Note: the PDK is modified. The flow below ran on IHP SG13G2 with a modified .lib file, in which the cells' delays, pin capacitances and power were randomly rescaled. The results are therefore not those of the original IHP SG13G2. The other PDK files (.lef, .gds, wire RC) are unchanged.

## src/rtl/irq_controller.sv

```systemverilog
// Interrupt source for the control unit's irq/pcsel handshake: synchronises and edge-detects
// external lines, holds them pending, masks and prioritises them, and tracks the trap in service.
module irq_controller #(
  parameter int N_SRC       = 8,
  parameter int ID_W        = 3,
  parameter int SYNC_STAGES = 2
) (
  input  logic             clk,
  input  logic             reset,
  input  logic [N_SRC-1:0] src,
  input  logic             mask_we,
  input  logic [N_SRC-1:0] mask_wdata,
  input  logic [2:0]       pcsel,
  input  logic             kernel_mode,
  output logic             irq,
  output logic [ID_W-1:0]  irq_id,
  output logic [N_SRC-1:0] pending,
  output logic [N_SRC-1:0] mask,
  output logic             in_service
);

  typedef enum logic [1:0] {IDLE, REQ, SERVICE} state_t;

  state_t           state_reg, state_next;
  logic [N_SRC-1:0] sync_reg [SYNC_STAGES];
  logic [N_SRC-1:0] sync_prev_reg;
  logic [N_SRC-1:0] pending_reg, pending_next;
  logic [N_SRC-1:0] mask_reg;
  logic [N_SRC-1:0] rise, eligible, clr;
  logic [ID_W-1:0]  sel, irq_id_reg;
  logic             in_service_reg;
  logic             ack;

  // Synchroniser chain plus one extra flop to detect rising edges.
  always_ff @(posedge clk or posedge reset) begin
    if (reset) begin
      for (int i = 0; i < SYNC_STAGES; i++) sync_reg[i] <= '0;
      sync_prev_reg <= '0;
    end else begin
      sync_reg[0] <= src;
      for (int i = 1; i < SYNC_STAGES; i++) sync_reg[i] <= sync_reg[i-1];
      sync_prev_reg <= sync_reg[SYNC_STAGES-1];
    end
  end

  assign rise     = sync_reg[SYNC_STAGES-1] & ~sync_prev_reg;
  assign eligible = pending_reg & mask_reg;

  // Fixed priority: lowest set index wins.
  always_comb begin
    sel = '0;
    for (int i = N_SRC - 1; i >= 0; i--) begin
      if (eligible[i]) sel = ID_W'(i);
    end
  end

  assign irq          = (state_reg == REQ);
  assign ack          = (state_reg == REQ) && irq && (pcsel == 3'd4);
  assign clr          = ack ? (N_SRC'(1) << sel) : '0;
  // A new edge on the bit being acknowledged survives the clear.
  assign pending_next = (pending_reg & ~clr) | rise;

  always_comb begin
    state_next = state_reg;
    case (state_reg)
      IDLE:    if ((eligible != '0) && !kernel_mode) state_next = REQ;
      REQ: begin
        if (ack)                                        state_next = SERVICE;
        else if ((eligible == '0) || kernel_mode)       state_next = IDLE;
      end
      SERVICE: if (!kernel_mode) state_next = IDLE;
      default: state_next = IDLE;
    endcase
  end

  always_ff @(posedge clk or posedge reset) begin
    if (reset) begin
      state_reg      <= IDLE;
      pending_reg    <= '0;
      mask_reg       <= '0;
      irq_id_reg     <= '0;
      in_service_reg <= 1'b0;
    end else begin
      state_reg   <= state_next;
      pending_reg <= pending_next;
      if (mask_we) mask_reg <= mask_wdata;
      if (ack) begin
        irq_id_reg     <= sel;
        in_service_reg <= 1'b1;
      end else if ((state_reg == SERVICE) && !kernel_mode) begin
        in_service_reg <= 1'b0;
      end
    end
  end

  assign irq_id     = irq_id_reg;
  assign pending    = pending_reg;
  assign mask       = mask_reg;
  assign in_service = in_service_reg;

endmodule

```

## config.mk

```make
export PLATFORM = ihp-sg13g2
export DESIGN_NAME = irq_controller
export DESIGN_NICKNAME = d
export VERILOG_FILES = /design/src/rtl/irq_controller.sv
export SDC_FILE = /design/constraint.sdc
export NUM_CORES = 1
export LEC_CHECK = 0
export ABC_AREA = 1
export BUFFER_PORTS_ARGS = -buffer_cell sg13g2_buf_2
export CAP_MARGIN = 20
export CORE_MARGIN = 35
export CORE_UTILIZATION = 52
export DETAILED_ROUTE_END_ITERATION = 10
export GPL_ROUTABILITY_DRIVEN = 0
export HOLD_SLACK_MARGIN = 0.12
export LIB_FILES = /design/modified/sg13g2_stdcell_typ_1p20V_25C.lib
export PLACE_DENSITY = 0.83
export SYNTH_ARGS = -nofsm -noshare
export SYNTH_HDL_FRONTEND = slang
export SYNTH_SLANG_ARGS = --single-unit
```

## constraint.sdc

```tcl
create_clock -name clk -period 2.05 [get_ports clk]
set_clock_uncertainty 0.2 [all_clocks]
set_input_delay 0.41 -clock clk [delete_from_list [all_inputs] [get_ports clk]]
set_output_delay 0.41 -clock clk [all_outputs]
set_load 0.05 [all_outputs]
```

## ihp-sg13g2_excerpts/config.mk

```make
# From ihp-sg13g2/config.mk (excerpt)
# The design's config.mk overrides what is set with ?=.
export DONT_USE_CELLS += \
sg13g2_lgcp_1 \
sg13g2_sighold \
sg13g2_slgcp_1 \
sg13g2_dfrbp_2
export IO_PLACER_V ?= Metal2
export IO_PLACER_H ?= Metal3
export MIN_ROUTING_LAYER    ?= Metal2
export MAX_ROUTING_LAYER    ?= Metal5
```

## ihp-sg13g2_excerpts/tech.lef

```lef
# From ihp-sg13g2/lef/sg13g2_tech.lef (excerpt)
LAYER Metal2
  TYPE ROUTING ;
  DIRECTION VERTICAL ;
  PITCH 0.48 ;
  WIDTH 0.20 ;
END Metal2
LAYER Metal3
  TYPE ROUTING ;
  DIRECTION HORIZONTAL ;
  PITCH 0.42 ;
  WIDTH 0.20 ;
END Metal3
LAYER Metal4
  TYPE ROUTING ;
  DIRECTION VERTICAL ;
  PITCH 0.48 ;
  WIDTH 0.20 ;
END Metal4
LAYER Metal5
  TYPE ROUTING ;
  DIRECTION HORIZONTAL ;
  PITCH 0.42 ;
  WIDTH 0.20 ;
END Metal5
# From ihp-sg13g2/lef/sg13g2_stdcell.lef (excerpt)
SITE CoreSite
  CLASS CORE ;
  SIZE 0.48 BY 3.78 ;
END CoreSite
```

## ihp-sg13g2_excerpts/setRC.tcl

```tcl
# From ihp-sg13g2/setRC.tcl (excerpt)
# Resistance in kohm and capacitance in pF, per um of wire. Final timing uses extracted values instead.
set_layer_rc -layer Metal2 -resistance 2.53519E-03 -capacitance 1.69121E-04
set_layer_rc -layer Metal3 -resistance 1.54329E-03 -capacitance 1.82832E-04
set_layer_rc -layer Metal4 -resistance 6.31424E-04 -capacitance 1.66454E-04
set_layer_rc -layer Metal5 -resistance 6.84051E-04 -capacitance 8.57431E-05
set_wire_rc -signal -resistance 2.07259E-03 -capacitance 1.73072E-04
set_wire_rc -clock -resistance 2.48603E-03 -capacitance 1.44812E-04
```

## ihp-sg13g2_excerpts/modified/cells.lib

```liberty
/* modified .lib (not the original values) */
/* An excerpt, not the whole library; the values are the modified ones that the flow read. It holds,
   for a selection of cell families, the type with the most instances after synthesis of run 1. Some
   cells of the worst setup path after synthesis of run 1 are included. Some of that path's arcs
   have their delay table, with only the index points near the path's slews and loads. The other
   tables are samples, cut to their first index points. Everything else is left out. */
/* /design/modified/sg13g2_stdcell_typ_1p20V_25C.lib (modified) */
library (sg13g2_stdcell_typ_1p20V_25C) {
  delay_model : table_lookup;
  capacitive_load_unit (1,pf);
  leakage_power_unit : "1pW";
  time_unit : "1ns";
  voltage_unit : "1V";
  nom_voltage : 1.2;
  power_lut_template (POWER_7x7ds1) {
    variable_1 : input_transition_time;
    variable_2 : total_output_net_capacitance;
  }
  lu_table_template (TIMING_DELAY_7x7ds1) {
    variable_1 : input_net_transition;
    variable_2 : total_output_net_capacitance;
  }
  power_lut_template (passive_POWER_7x1ds1) {
    variable_1 : input_transition_time;
  }
  cell (sg13g2_a21o_1) {
    area : 12.7008;
    cell_leakage_power : 221.614;
    pin (X) {
      direction : "output";
      function : "((A1*A2)+B1)";
      timing () {
        related_pin : "A1";
        timing_sense : positive_unate;
        timing_type : combinational;
        cell_rise (TIMING_DELAY_7x7ds1) {
          index_1 ("0.0186, 0.0966, 0.174");
          index_2 ("0.001, 0.0234, 0.039");
          values ( \
            "0.103384, 0.193869, 0.250205", \
            "0.149303, 0.239948, 0.296257", \
            "0.181846, 0.273928, 0.330281" \
          );
        }
      }
    }
    pin (A1) {
      direction : "input";
      capacitance : 0.00236429;
    }
    pin (A2) {
      direction : "input";
      capacitance : 0.00244239;
    }
    pin (B1) {
      direction : "input";
      capacitance : 0.00228952;
    }
  }
  cell (sg13g2_buf_1) {
    area : 7.2576;
    cell_leakage_power : 91.5631;
    pin (X) {
      direction : "output";
      function : "A";
      timing () {
        related_pin : "A";
        timing_sense : positive_unate;
        timing_type : combinational;
        cell_rise (TIMING_DELAY_7x7ds1) {
          index_1 ("0.0186, 0.0966, 0.174");
          index_2 ("0.001, 0.0234, 0.039");
          values ( \
            "0.053677, 0.12454, 0.171602", \
            "0.0896122, 0.161166, 0.208305", \
            "0.112091, 0.184441, 0.23149" \
          );
        }
      }
    }
    pin (A) {
      direction : "input";
      capacitance : 0.00187861;
    }
  }
  cell (sg13g2_dfrbpq_1) {
    area : 48.9888;
    cell_leakage_power : 479.885;
    pin (Q) {
      direction : "output";
      function : "IQ";
      timing () {
        related_pin : "CLK";
        timing_sense : non_unate;
        timing_type : rising_edge;
        cell_rise (TIMING_DELAY_7x7ds1) {
          index_1 ("0.0186, 0.0966");
          index_2 ("0.039, 0.0648, 0.108");
          values ( \
            "0.344334, 0.437765, 0.593169", \
            "0.394074, 0.48704, 0.642547" \
          );
        }
      }
    }
    pin (CLK) {
      direction : "input";
      capacitance : 0.00232653;
      internal_power () {
        rise_power (passive_POWER_7x1ds1) {
          index_1 ("0.0186, 0.0966");
          values ( \
            "0.0115991, 0.0111935" \
          );
        }
      }
    }
    pin (D) {
      direction : "input";
      capacitance : 0.00119248;
    }
    pin (RESET_B) {
      direction : "input";
      capacitance : 0.00427279;
    }
    ff (IQ,IQN) {
      clear : "RESET_B'";
      clocked_on : "CLK";
      next_state : "D";
    }
  }
  cell (sg13g2_inv_1) {
    area : 5.4432;
    cell_leakage_power : 55.4428;
    pin (Y) {
      direction : "output";
      function : "!(A)";
    }
    pin (A) {
      direction : "input";
      capacitance : 0.00246601;
    }
  }
  cell (sg13g2_inv_2) {
    area : 7.2576;
    pin (Y) {
      direction : "output";
      function : "!(A)";
      timing () {
        related_pin : "A";
        timing_sense : negative_unate;
        timing_type : combinational;
        cell_rise (TIMING_DELAY_7x7ds1) {
          index_1 ("0.0186, 0.0966, 0.174");
          index_2 ("0.001, 0.0468");
          values ( \
            "0.0246769, 0.116337", \
            "0.0464556, 0.174868", \
            "0.0570306, 0.220945" \
          );
        }
      }
    }
    pin (A) {
      direction : "input";
      capacitance : 0.0048804;
    }
  }
  cell (sg13g2_mux2_1) {
    area : 18.144;
    cell_leakage_power : 307.924;
    pin (X) {
      direction : "output";
      function : "(!S*A0)+(S*A1)";
      timing () {
        related_pin : "A0";
        timing_sense : positive_unate;
        timing_type : combinational;
        cell_rise (TIMING_DELAY_7x7ds1) {
          index_1 ("0.0186, 0.0966, 0.174");
          index_2 ("0.001, 0.0234");
          values ( \
            "0.103424, 0.195873", \
            "0.149915, 0.242799", \
            "0.181552, 0.275605" \
          );
        }
      }
      internal_power () {
        related_pin : "S";
        rise_power (POWER_7x7ds1) {
          index_1 ("0.0186, 0.0966, 0.174");
          index_2 ("0.001, 0.0234");
          values ( \
            "0.00825986, 0.00860621", \
            "0.00817674, 0.00850552", \
            "0.00814835, 0.0084127" \
          );
        }
      }
    }
    pin (A0) {
      direction : "input";
      capacitance : 0.00322544;
    }
    pin (A1) {
      direction : "input";
      capacitance : 0.00334615;
    }
    pin (S) {
      direction : "input";
      capacitance : 0.00585836;
    }
  }
  cell (sg13g2_nand2_1) {
    area : 7.2576;
    cell_leakage_power : 62.5591;
    pin (Y) {
      direction : "output";
      function : "!(A*B)";
      timing () {
        related_pin : "A";
        timing_sense : negative_unate;
        timing_type : combinational;
        cell_rise (TIMING_DELAY_7x7ds1) {
          index_1 ("0.0186, 0.0966");
          index_2 ("0.001, 0.0234, 0.039");
          values ( \
            "0.0229452, 0.0877289, 0.131397", \
            "0.0441427, 0.130808, 0.176034" \
          );
        }
      }
      timing () {
        related_pin : "B";
        timing_sense : negative_unate;
        timing_type : combinational;
        cell_fall (TIMING_DELAY_7x7ds1) {
          index_1 ("0.0966, 0.174, 0.3294, 0.6408");
          index_2 ("0.001, 0.0234");
          values ( \
            "0.0602913, 0.166711", \
            "0.0747109, 0.198323", \
            "0.0932564, 0.250062", \
            "0.117892, 0.330568" \
          );
        }
      }
      internal_power () {
        related_pin : "B";
        rise_power (POWER_7x7ds1) {
          index_1 ("0.0186, 0.0966, 0.174");
          index_2 ("0.001, 0.0234, 0.039");
          values ( \
            "0.00205242, 0.00220766, 0.00218169", \
            "0.00189191, 0.00206443, 0.00206989", \
            "0.00201432, 0.00199954, 0.00203859" \
          );
        }
      }
    }
    pin (A) {
      direction : "input";
      capacitance : 0.00242418;
    }
    pin (B) {
      direction : "input";
      capacitance : 0.00250162;
    }
  }
  cell (sg13g2_nor2_2) {
    area : 10.8864;
    cell_leakage_power : 240.498;
    pin (Y) {
      direction : "output";
      function : "!(A+B)";
      timing () {
        related_pin : "A";
        timing_sense : negative_unate;
        timing_type : combinational;
        cell_rise (TIMING_DELAY_7x7ds1) {
          index_1 ("0.0186, 0.0966");
          index_2 ("0.001, 0.0234");
          values ( \
            "0.0527888, 0.142312", \
            "0.0840557, 0.183443" \
          );
        }
      }
    }
    pin (A) {
      direction : "input";
      capacitance : 0.00632562;
    }
    pin (B) {
      direction : "input";
      capacitance : 0.00610871;
    }
  }
  cell (sg13g2_o21ai_1) {
    area : 9.072;
    cell_leakage_power : 154.501;
    pin (Y) {
      direction : "output";
      function : "!((A1+A2)*B1)";
      timing () {
        related_pin : "A1";
        timing_sense : negative_unate;
        timing_type : combinational;
        cell_rise (TIMING_DELAY_7x7ds1) {
          index_1 ("0.0186, 0.0966, 0.174");
          index_2 ("0.001, 0.0234");
          values ( \
            "0.0989254, 0.330968", \
            "0.141115, 0.378927", \
            "0.168548, 0.419972" \
          );
        }
      }
    }
    pin (A1) {
      direction : "input";
      capacitance : 0.00357384;
    }
    pin (A2) {
      direction : "input";
      capacitance : 0.00354104;
    }
    pin (B1) {
      direction : "input";
      capacitance : 0.00340221;
    }
  }
}
```

# results with the modified .lib
==> Yosys cells after proc, flatten, opt, wreduce, memory -nomap -nowiden <==
Index checks and enable logic that the tools add are counted.
{ "word_totals": {"register_bits": 46, "out_inout_bits": 21, "input_bits": 23} }
{ "classes": {"n_mux": 16, "shifts": 1, "eq_ne": 6, "reduce_logical": 10, "n_bitwise": 6} }
{ "ops": {"columns": ["op", "n"], "rows": [
  ["8-bit bitwise AND", 3],
  ["3-bit 2-to-1 mux", 8],
  ["8-bit inverter", 2],
  ["8-bit logical NOT", 1],
  ["2-bit 2-to-1 mux", 4],
  ["8-bit 2-to-1 mux", 1],
  ["8-bit bitwise OR", 1],
  ["8-bit nonzero test", 1],
  ["1-bit by 3-bit << shifter with 8-bit output (first input constant)", 1],
  ["2-bit case mux with 3 select lines", 1],
  ["2-bit inequality test (second input constant)", 2],
  ["3-bit == test (second input constant)", 1],
  ["1-bit logical AND", 3],
  ["3-bit by 1-bit inequality test with 1-bit output (second input constant)", 1],
  ["3-bit AND reduction", 1],
  ["2-bit by 1-bit == test with 1-bit output (second input constant)", 1],
  ["2-bit == test (second input constant)", 1],
  ["2-bit logical NOT", 1],
  ["1-bit 2-to-1 mux", 2],
  ["2-bit nonzero test", 1],
  ["1-bit logical NOT", 1],
  ["1-bit logical OR", 1]
]} }

==> Depth between registers and ports, before layout <==
Gate-level depths: netlist of run 1.
{ "depth": {"depth_word": 14, "mapped_depth": 12, "mapped_depth_nobuf": 12} }

==> Least setup slack after synthesis of run 1 <==
OpenSTA, ideal clock, no wires.
{ "synth_path": {"kind": "register to register", "start": "reg mask_reg[6] (netlist: mask[6])", "end": "reg pending_reg[7] (netlist: pending[7])", "stages_incl_launch_ff": 9, "synth_period_minus_slack_ns": 1.383, "t_required_ns": 1.694, "setup_time_ns": 0.156, "path_slack_ns": 0.667, "arrival_time_ns": 1.026, "n_path_buf": 0, "cell_sequence": "dfrbpq_1 nand2_1 nand2_2 nand2b_1 nand3_1 inv_2 nand4_1 nand2_1 nand2_2"} }
{ "synth_via": {"elab_chain_cells": 13} }
{ "synth_lines": {"columns": ["element", "line", "rtl"], "rows": [
  ["start, declared", "28", "logic [N_SRC-1:0] mask_reg;"],
  ["start signal, assigned", "86", "if (mask_we) mask_reg <= mask_wdata;"],
  ["8-bit bitwise AND", "47", "assign eligible = pending_reg & mask_reg;"],
  ["3-bit 2-to-1 mux (7 in series)", "53", "if (eligible[i]) sel = ID_W'(i);"],
  ["1-bit by 3-bit << shifter with 8-bit output", "59", "assign clr = ack ? (N_SRC'(1) << sel) : '0;"],
  ["8-bit 2-to-1 mux", "59", null],
  ["8-bit inverter", "61", "assign pending_next = (pending_reg & ~clr) | rise;"],
  ["8-bit bitwise AND", "61", null],
  ["8-bit bitwise OR", "61", null],
  ["named net pending_next[7]", "27", "logic [N_SRC-1:0] pending_reg, pending_next;"],
  ["end signal, assigned", "85", "pending_reg <= pending_next;"],
  ["end, declared", "27", null]
]} }
The timed path passes the listed nets, and every way through them passes these cells.
A chain may end at the register's enable or synchronous reset.

==> Worst setup path after layout of run 1 <==
{ "layout_path": {"start": "reg state_reg[1]", "end": "out irq"} }
{ "layout_via": {"elab_chain_cells": 1} }
{ "layout_lines": {"columns": ["element", "line", "rtl"], "rows": [
  ["start, declared", "24", "state_t state_reg, state_next;"],
  ["start signal, assigned", "84", "state_reg <= state_next;"],
  ["2-bit by 1-bit == test with 1-bit output", "57", "assign irq = (state_reg == REQ);"],
  ["end, declared", "15", "output logic irq,"]
]} }
No other way between the ends.

==> The excerpt's cells in the synthesized netlist of run 1 <==
{ "synth_cells_by_type": {"columns": ["cell", "n", "area_um2"], "rows": [
  ["dfrbpq_1", 46, 2253.5],
  ["nand2_1", 32, 232.2],
  ["mux2_1", 8, 145.2],
  ["inv_1", 7, 38.1],
  ["inv_2", 5, 36.3],
  ["a21o_1", 3, 38.1],
  ["nor2_2", 3, 32.7],
  ["o21ai_1", 2, 18.1],
  ["buf_1", 1, 7.3],
  ["types not in the excerpt (6)", 37, 366.5],
  ["total", 144, 3167.9]
]} }

==> Worst setup path after synthesis of run 1, arc by arc <==
OpenSTA, ideal clock, no wires.
{ "synth_launch": {"kind": "register to register", "launch_clock_arrival_ns": 0.0000} }
{ "synth_path_arcs": {"columns": ["cell", "pins", "edges", "in_slew_ns", "fanout", "load_cap_pF", "arc_delay_ns"], "rows": [
  ["dfrbpq_1", "CLK to Q", "rise to rise", 0.0000, 3, 0.0559, 0.3937],
  ["nand2_1", "B to Y", "rise to fall", 0.3032, 2, 0.0070, 0.1306],
  ["nand2_2", "B to Y", "fall to rise", 0.0981, 2, 0.0045, 0.0561],
  ["nand2b_1", "A_N to Y", "rise to rise", 0.0385, 3, 0.0083, 0.0829],
  ["nand3_1", "B to Y", "rise to fall", 0.0496, 1, 0.0048, 0.0880],
  ["inv_2", "A to Y", "fall to rise", 0.0770, 5, 0.0128, 0.0717],
  ["nand4_1", "D to Y", "rise to fall", 0.0600, 1, 0.0024, 0.1089],
  ["nand2_1", "A to Y", "fall to rise", 0.0735, 1, 0.0048, 0.0514],
  ["nand2_2", "A to Y", "rise to fall", 0.0712, 1, 0.0012, 0.0428]
]} }
{ "synth_path_end": {"arrival_time_ns": 1.0261, "t_required_ns": 1.6935, "path_slack_ns": 0.6674} }

# results with the modified .lib
==> results of run 1 <==
==> cell type report <==
class	instances	area, sq um
Clock inverter	2	10.9
Sequential cell	46	2250
Inverter	13	85.3
Timing Repair Buffer	75	840
Multi-Input combinational cell	84	822
Fill cell	228	1440
Clock buffer	9	131
==> metal layers <==
metal	wire length [microns]	GRT usage, %	up-vias
Metal1	-	-	667
Metal2	3650	10.1	558
Metal3	2550	5.81	8
Metal4	58	0.303	0
Metal5	0	0	-
==> cells by family (layout without fill, tap and decap cells) <==
logic type	count (synthesis)	count (layout)	share of synthesized area, %
AOI/OAI and AO/OA	5	5	1.78
muxes	8	8	4.58
and+or+nand+nor	71	71	19.6
DFF	46	46	71.1
buffers and inverters	14	99	2.92
==> stage by stage <==
step | util, % | cells | hold WS [ps]
final | 74.2 | 229 | 164
after global routing | 74.2 | 229 | 164
after CTS | 74.2 | 229 | 150
after detailed placement | 64.6 | 194 | 42.2
after global placement | 64.6 | 194 | 40.6
after floorplan | - | 144 | 39.5
==> where the power goes <==
group	total, uW	internal [uW]	switching (uW)
clock	364	193	171
sequential	1340	1320	22.6
combinational	275	115	160
==> tightest hold or removal path, cell delays in order (launching register included) <==
cell and delay, ps:
dfrbpq_1 240, nand2b_1 40, nand2_1 50
==> repair_timing <==
action,in CTS,in global routing
resized for setup,0,0
setup buffers,0,0
endpoints found under the hold margin,24,0
hold buffers,24,0
==> final timing paths <==
check,start,endpoint,slack [ps]
max,state_reg[1]$_DFFE_PP0P_,irq,560
min,sync_reg[0]$_DFF_PP0_,pending[0]$_DFF_PP0_,160
max reg2reg,pending[4]$_DFF_PP0_,pending[3]$_DFF_PP0_,710
min reg2reg,sync_reg[0]$_DFF_PP0_,pending[0]$_DFF_PP0_,160
max in group asynchronous,reset,irq_id[2]$_DFFE_PP0P_,880
min in group asynchronous,reset,sync_reg[6]$_DFF_PP0_,440
==> placed cells by master, fill, tap and decap left out <==
cell type	count
nand3_1	9
a21o_1	3
nand2b_1	10
mux2_1	8
nor2b_1	1
nand2_1	32
inv_2	5
inv_1	9
dlygate4sd3_1	24
buf_1	8
nor2_2	3
nand2_2	12
o21ai_1	2
buf_2	43
inv_4	1
buf_4	9
dfrbpq_1	46
nand4_1	4
==> metrics.txt, run 1 <==
status=complete, no violations; Routed WL per cell=27.3 microns; Slew Limit Fails=0; CP cell instances=inv_4 > nand2_2 > inv_1 > buf_2; DPL Wire Length=4.68 mm; core area=0.00558 sq mm; # Taps=0; Die W=148 microns; CP arrival=880 ps; Cell Rows=19; vias in the first global route=1307; most common cell in the netlist=dfrbpq_1; Slowest-stage cell, CP=dfrbpq_1; Reg clk slew, reported paths=50 ps; crit start category=register; pins over their fanout limit=0; Crit path max-delay family=buffers and inverters; Worst Tran Pin Value=206 ps; dominant cell type by area after synthesis=dfrbpq_1; # IOs=44; syn_nets=167; share of cells above drive strength 1=31.9%; most common library cells after synthesis=dfrbpq_1, nand2_1, nand2_2, nand2b_1, nand3_1; Area Growth Syn to Fin=30.8%; Worst EP required=1440 ps; #FFs+latches synth=46; initial antenna violation count=0; CTS Buf Count=9; DRT Pass-1 Iters=4; top post-synthesis cells by area=dfrbpq_1, nand2_1, mux2_1, nand2_2, nand2b_1; grt total ovfl=0; crit path time final=1490 ps; mapped cell area=0.00317 sq mm; largest net degree at the start of global routing=9; CTS tree=built; Port-buffer cells=43; critical path class=reg2out; ANT cells=0; max cap viols=0; Mean Syn Cell Area=22.0 sq um; Synth cell types=15; element type at the critical path end=primary output; DP Worst Slack=540 ps; Skew-Pair Late Insertion Delay=230 ps; Rel. slew slack=91.8%; Synthesis Warnings=1; critical-path maximum fanout=3; Die Ht=148 microns; final wirelength=6.25 mm; htree depth=3; setup violators final=0; Final Hold Viols=0; drt via density=5.38; PD cells=478 mW/mm^2; clk sinks=46; RSZ-0062 raised after global routing=false; Post-Syn Instances=144; max FFs per register=16; clk root buf=buf_4; global router's overall resource usage=3.94%; Clock Tree Buf Depth=2; Peak VDD IR=4980 uV; Lkg Pwr=0.102 uW; Setup TNS Final=0 ps; final net count=252; Antenna Nets Post-Route=0; worst path buffer plus inverter count=3; Critical Path Stages=4; post-place instance area=0.00361 sq mm; worst reg2reg path depth=10; hold depth=2; Top FF cell, synth=dfrbpq_1; sequential fraction of the synthesis area=71.1%; Synth top area share=71.1%; post-route cell area=0.00414 sq mm; first-pass GRT wire length=9.29 mm; highest clock rate=671 MHz; Final Power=1980 uW; Initial DRC Count=33; Vias=1233; Worst Hold Class=reg2reg; Die Area=0.0219 sq mm; Worst path max stage delay=280 ps; crit share post-route=72.7%; Initial Utilization=56.7%; Residual DRC=0; fin worst setup slack=559 ps
No activity file was read; power rests on OpenSTA's default activity.
==> run 2: changes to the inputs <==
==> constraint.sdc (replaced) <==
create_clock -name clk -period 1.45 [get_ports clk]
set_clock_uncertainty 0.2 [all_clocks]
set_input_delay 0.29 -clock clk [delete_from_list [all_inputs] [get_ports clk]]
set_output_delay 0.29 -clock clk [all_outputs]
set_load 0.05 [all_outputs]
# results with the modified .lib
==> run 2 against run 1 <==
Against the previous run: utilization up 2.7 points; worst setup slack got worse by 460 ps; global-route usage grew 0.14 points; die area is the same.
==> metrics.txt, run 2 (synthesis gave the netlist of run 1 again) <==
Reg clk slew, reported paths=50 ps (about the same); CTS Buf Count=9 (unchanged); Worst path max stage delay=270 ps (was 280 ps); switching pwr=499 uW (was 354 uW); CP cell instances=inv_4 > nand2_2 > inv_1 > buf_2 (unchanged); Area Growth Syn to Fin=35.6% (was 30.8%); Crit path max-delay family=buffers and inverters (unchanged); crit share post-route=93.2%; first-pass GRT wire length=9.68 mm (was 9.29 mm); Worst EP required=960 ps (was 1440 ps); worst path buffer plus inverter count=3 (unchanged); CTS tree=built (unchanged); crit path time final=1350 ps; DPL Wire Length=4.73 mm (was 4.68 mm); Slew Limit Fails=0 (unchanged); Clock Tree Buf Depth=2 (unchanged); Lkg Pwr=0.0997 uW (was 0.102 uW); Port-buffer cells=43 (unchanged); Sw Share=17.7% (was 17.9%); initial antenna violation count=0 (unchanged); Final Hold Viols=0 (unchanged); CP arrival=860 ps (was 880 ps); drt via density=5.20 (was 5.38); critical-path maximum fanout=3 (unchanged); Initial DRC Count=71 (was 33); Reg power frac=67.4% (was 67.7%); max FFs per register=16 (unchanged); worst hold path startpoint=sync_reg[6]$_DFF_PP0_ (was sync_reg[0]$_DFF_PP0_); internal cell power=2320 uW (was 1630 uW); global router's overall resource usage=4.09% (was 3.94%); commonest non-fill, non-tap cell in the layout=dfrbpq_1 (unchanged); clock share of power=18.0% (was 18.4%); Antenna Nets Post-Route=0 (unchanged); max cap viols=0 (unchanged); Worst Tran Pin Value=218 ps (was 206 ps); Die W=148 microns (unchanged); DRT Pass-1 Iters=4 (unchanged); most frequent cells in the layout=dfrbpq_1, buf_2, dlygate4sd3_1, nand2_1, nand2_2 (was dfrbpq_1, buf_2, nand2_1, dlygate4sd3_1, nand2_2); post-route cell area=0.00429 sq mm (was 0.00414 sq mm); Routed WL per cell=27.2 microns (was 27.3 microns); Worst Hold Class=reg2reg (unchanged); largest net degree at the start of global routing=9 (unchanged); Residual DRC=0 (unchanged); Rel. slew slack=91.3% (was 91.8%); critical path class=reg2out (unchanged); htree depth=3 (unchanged); status=complete, no violations (unchanged); PD cells=655 mW/mm^2 (was 478 mW/mm^2); Die Area=0.0219 sq mm (unchanged); final core utilization=76.9% (was 74.2%); clk sinks=46 (unchanged); Slowest-stage cell, CP=dfrbpq_1 (unchanged); # IOs=44 (unchanged); pins over their fanout limit=0 (unchanged); Reg area=0.00226 sq mm (was 0.00225 sq mm); reg-to-reg endpoint=pending[5]$_DFF_PP0_ (was pending[3]$_DFF_PP0_); final net count=261 (was 252); share of cells above drive strength 1=31.9% (about the same); ANT cells=0 (unchanged); worst reg2reg path depth=9 (was 10); worst r2r src=pending[5]$_DFF_PP0_ (was pending[4]$_DFF_PP0_); Vias=1238 (was 1233); post-place instance area=0.00361 sq mm (about the same); Skew-Pair Late Insertion Delay=230 ps (about the same); vias in the first global route=1299 (was 1307); Setup TNS Final=0 ps (unchanged); highest clock rate=740 MHz; r2r setup slk=120 ps (was 710 ps); setup violators final=0 (unchanged); element type at the critical path end=primary output (unchanged); Critical Path Start=state_reg[1]$_DFFE_PP0P_ (unchanged); area of the multi-input gates=822 sq um (unchanged); crit start category=register (unchanged); core area=0.00558 sq mm (unchanged); hold depth=2 (unchanged); # Taps=0 (unchanged); clk root buf=buf_4 (unchanged); fill cell count=203 (was 228); Initial Utilization=56.7% (unchanged); hold endpoint=pending[6]$_DFF_PP0_ (was pending[0]$_DFF_PP0_); Peak VDD IR=5620 uV (was 4980 uV); Die Ht=148 microns (unchanged); Logic pwr share=14.6% (was 13.9%); RSZ-0062 raised after global routing=false (unchanged); grt total ovfl=0 (unchanged); final wirelength=6.48 mm (was 6.25 mm); Cell Rows=19 (unchanged)
[run 2: changes by cell type in the layout (fill, tap and decap cells not counted), sizes merged]
cell / before / now
dlygate4sd3: 24 / 33
[run 2: worst max path at each step]
| stage | endpoint | slack (ps) | cells past startpoint |
|---|---|---|---|
| 2_1_floorplan | pending[7]$_DFF_PP0_ | 70 | 8 |
| 3_3_place_gp | pending[7]$_DFF_PP0_ | 110 | 9 |
| 3_5_place_dp | pending[5]$_DFF_PP0_ | 50 | 9 |
| 4_1_cts | irq | 90 | 4 |
| 5_1_grt | irq_id[0]$_DFFE_PP0P_ | 0.9 | 10 |
| 6_report | irq | 100 | 4 |
[run 2: stage by stage]
stage | hold WS, ps | worst slack, ps | power [uW] | std cells
3_5_place_dp | 40.4 | 50.6 | 2270 | 194
5_1_grt | 159 | 0.932 | 2900 | 238
2_1_floorplan | 39.5 | 67.4 | 2140 | 144
6_report | 151 | 98.5 | 2810 | 238
3_3_place_gp | 40.3 | 106 | 2250 | 194
4_1_cts | 149 | 85.9 | 2820 | 238
[run 2: layout make-up]
class                      instances  area share, %
clock inverter                     2          0.253
clock buffer                       9           3.04
sequential                        46           52.5
inverter                          13           2.03
multi-input combinational         84           19.1
timing repair buffer              84           23.0
[run 2: layer usage]
layer,vias to the layer above,wire length (microns),track usage (%)
Metal1,687,-,-
Metal2,529,3860,11.2
Metal3,22,2480,5.70
Metal4,0,137,0
Metal5,-,0,0
[run 2: worst min-delay path: cells and delay by family, from the launching register on]
kind             cells  cell delay [ps]
and+or+nand+nor      2               80
DFF                  1              240
[run 2: what timing repair did]
item                                    in CTS  in global routing
endpoints found under the setup margin       0                  2
setup buffers                                0                  0
hold endpoints to repair                    33                  0
gates resized for setup                      0                  1
hold buffers                                33                  0
[run 2: power groups by stage]
| stage | logic (uW) | clock network, uW | registers [uW] |
|---|---|---|---|
| final | 410 | 507 | 1900 |
| after global routing | 438 | 558 | 1900 |
| after CTS | 411 | 514 | 1900 |
| after detailed placement | 350 | 0 | 1920 |
| after global placement | 340 | 0 | 1910 |
| after floorplan | 124 | 0 | 2010 |
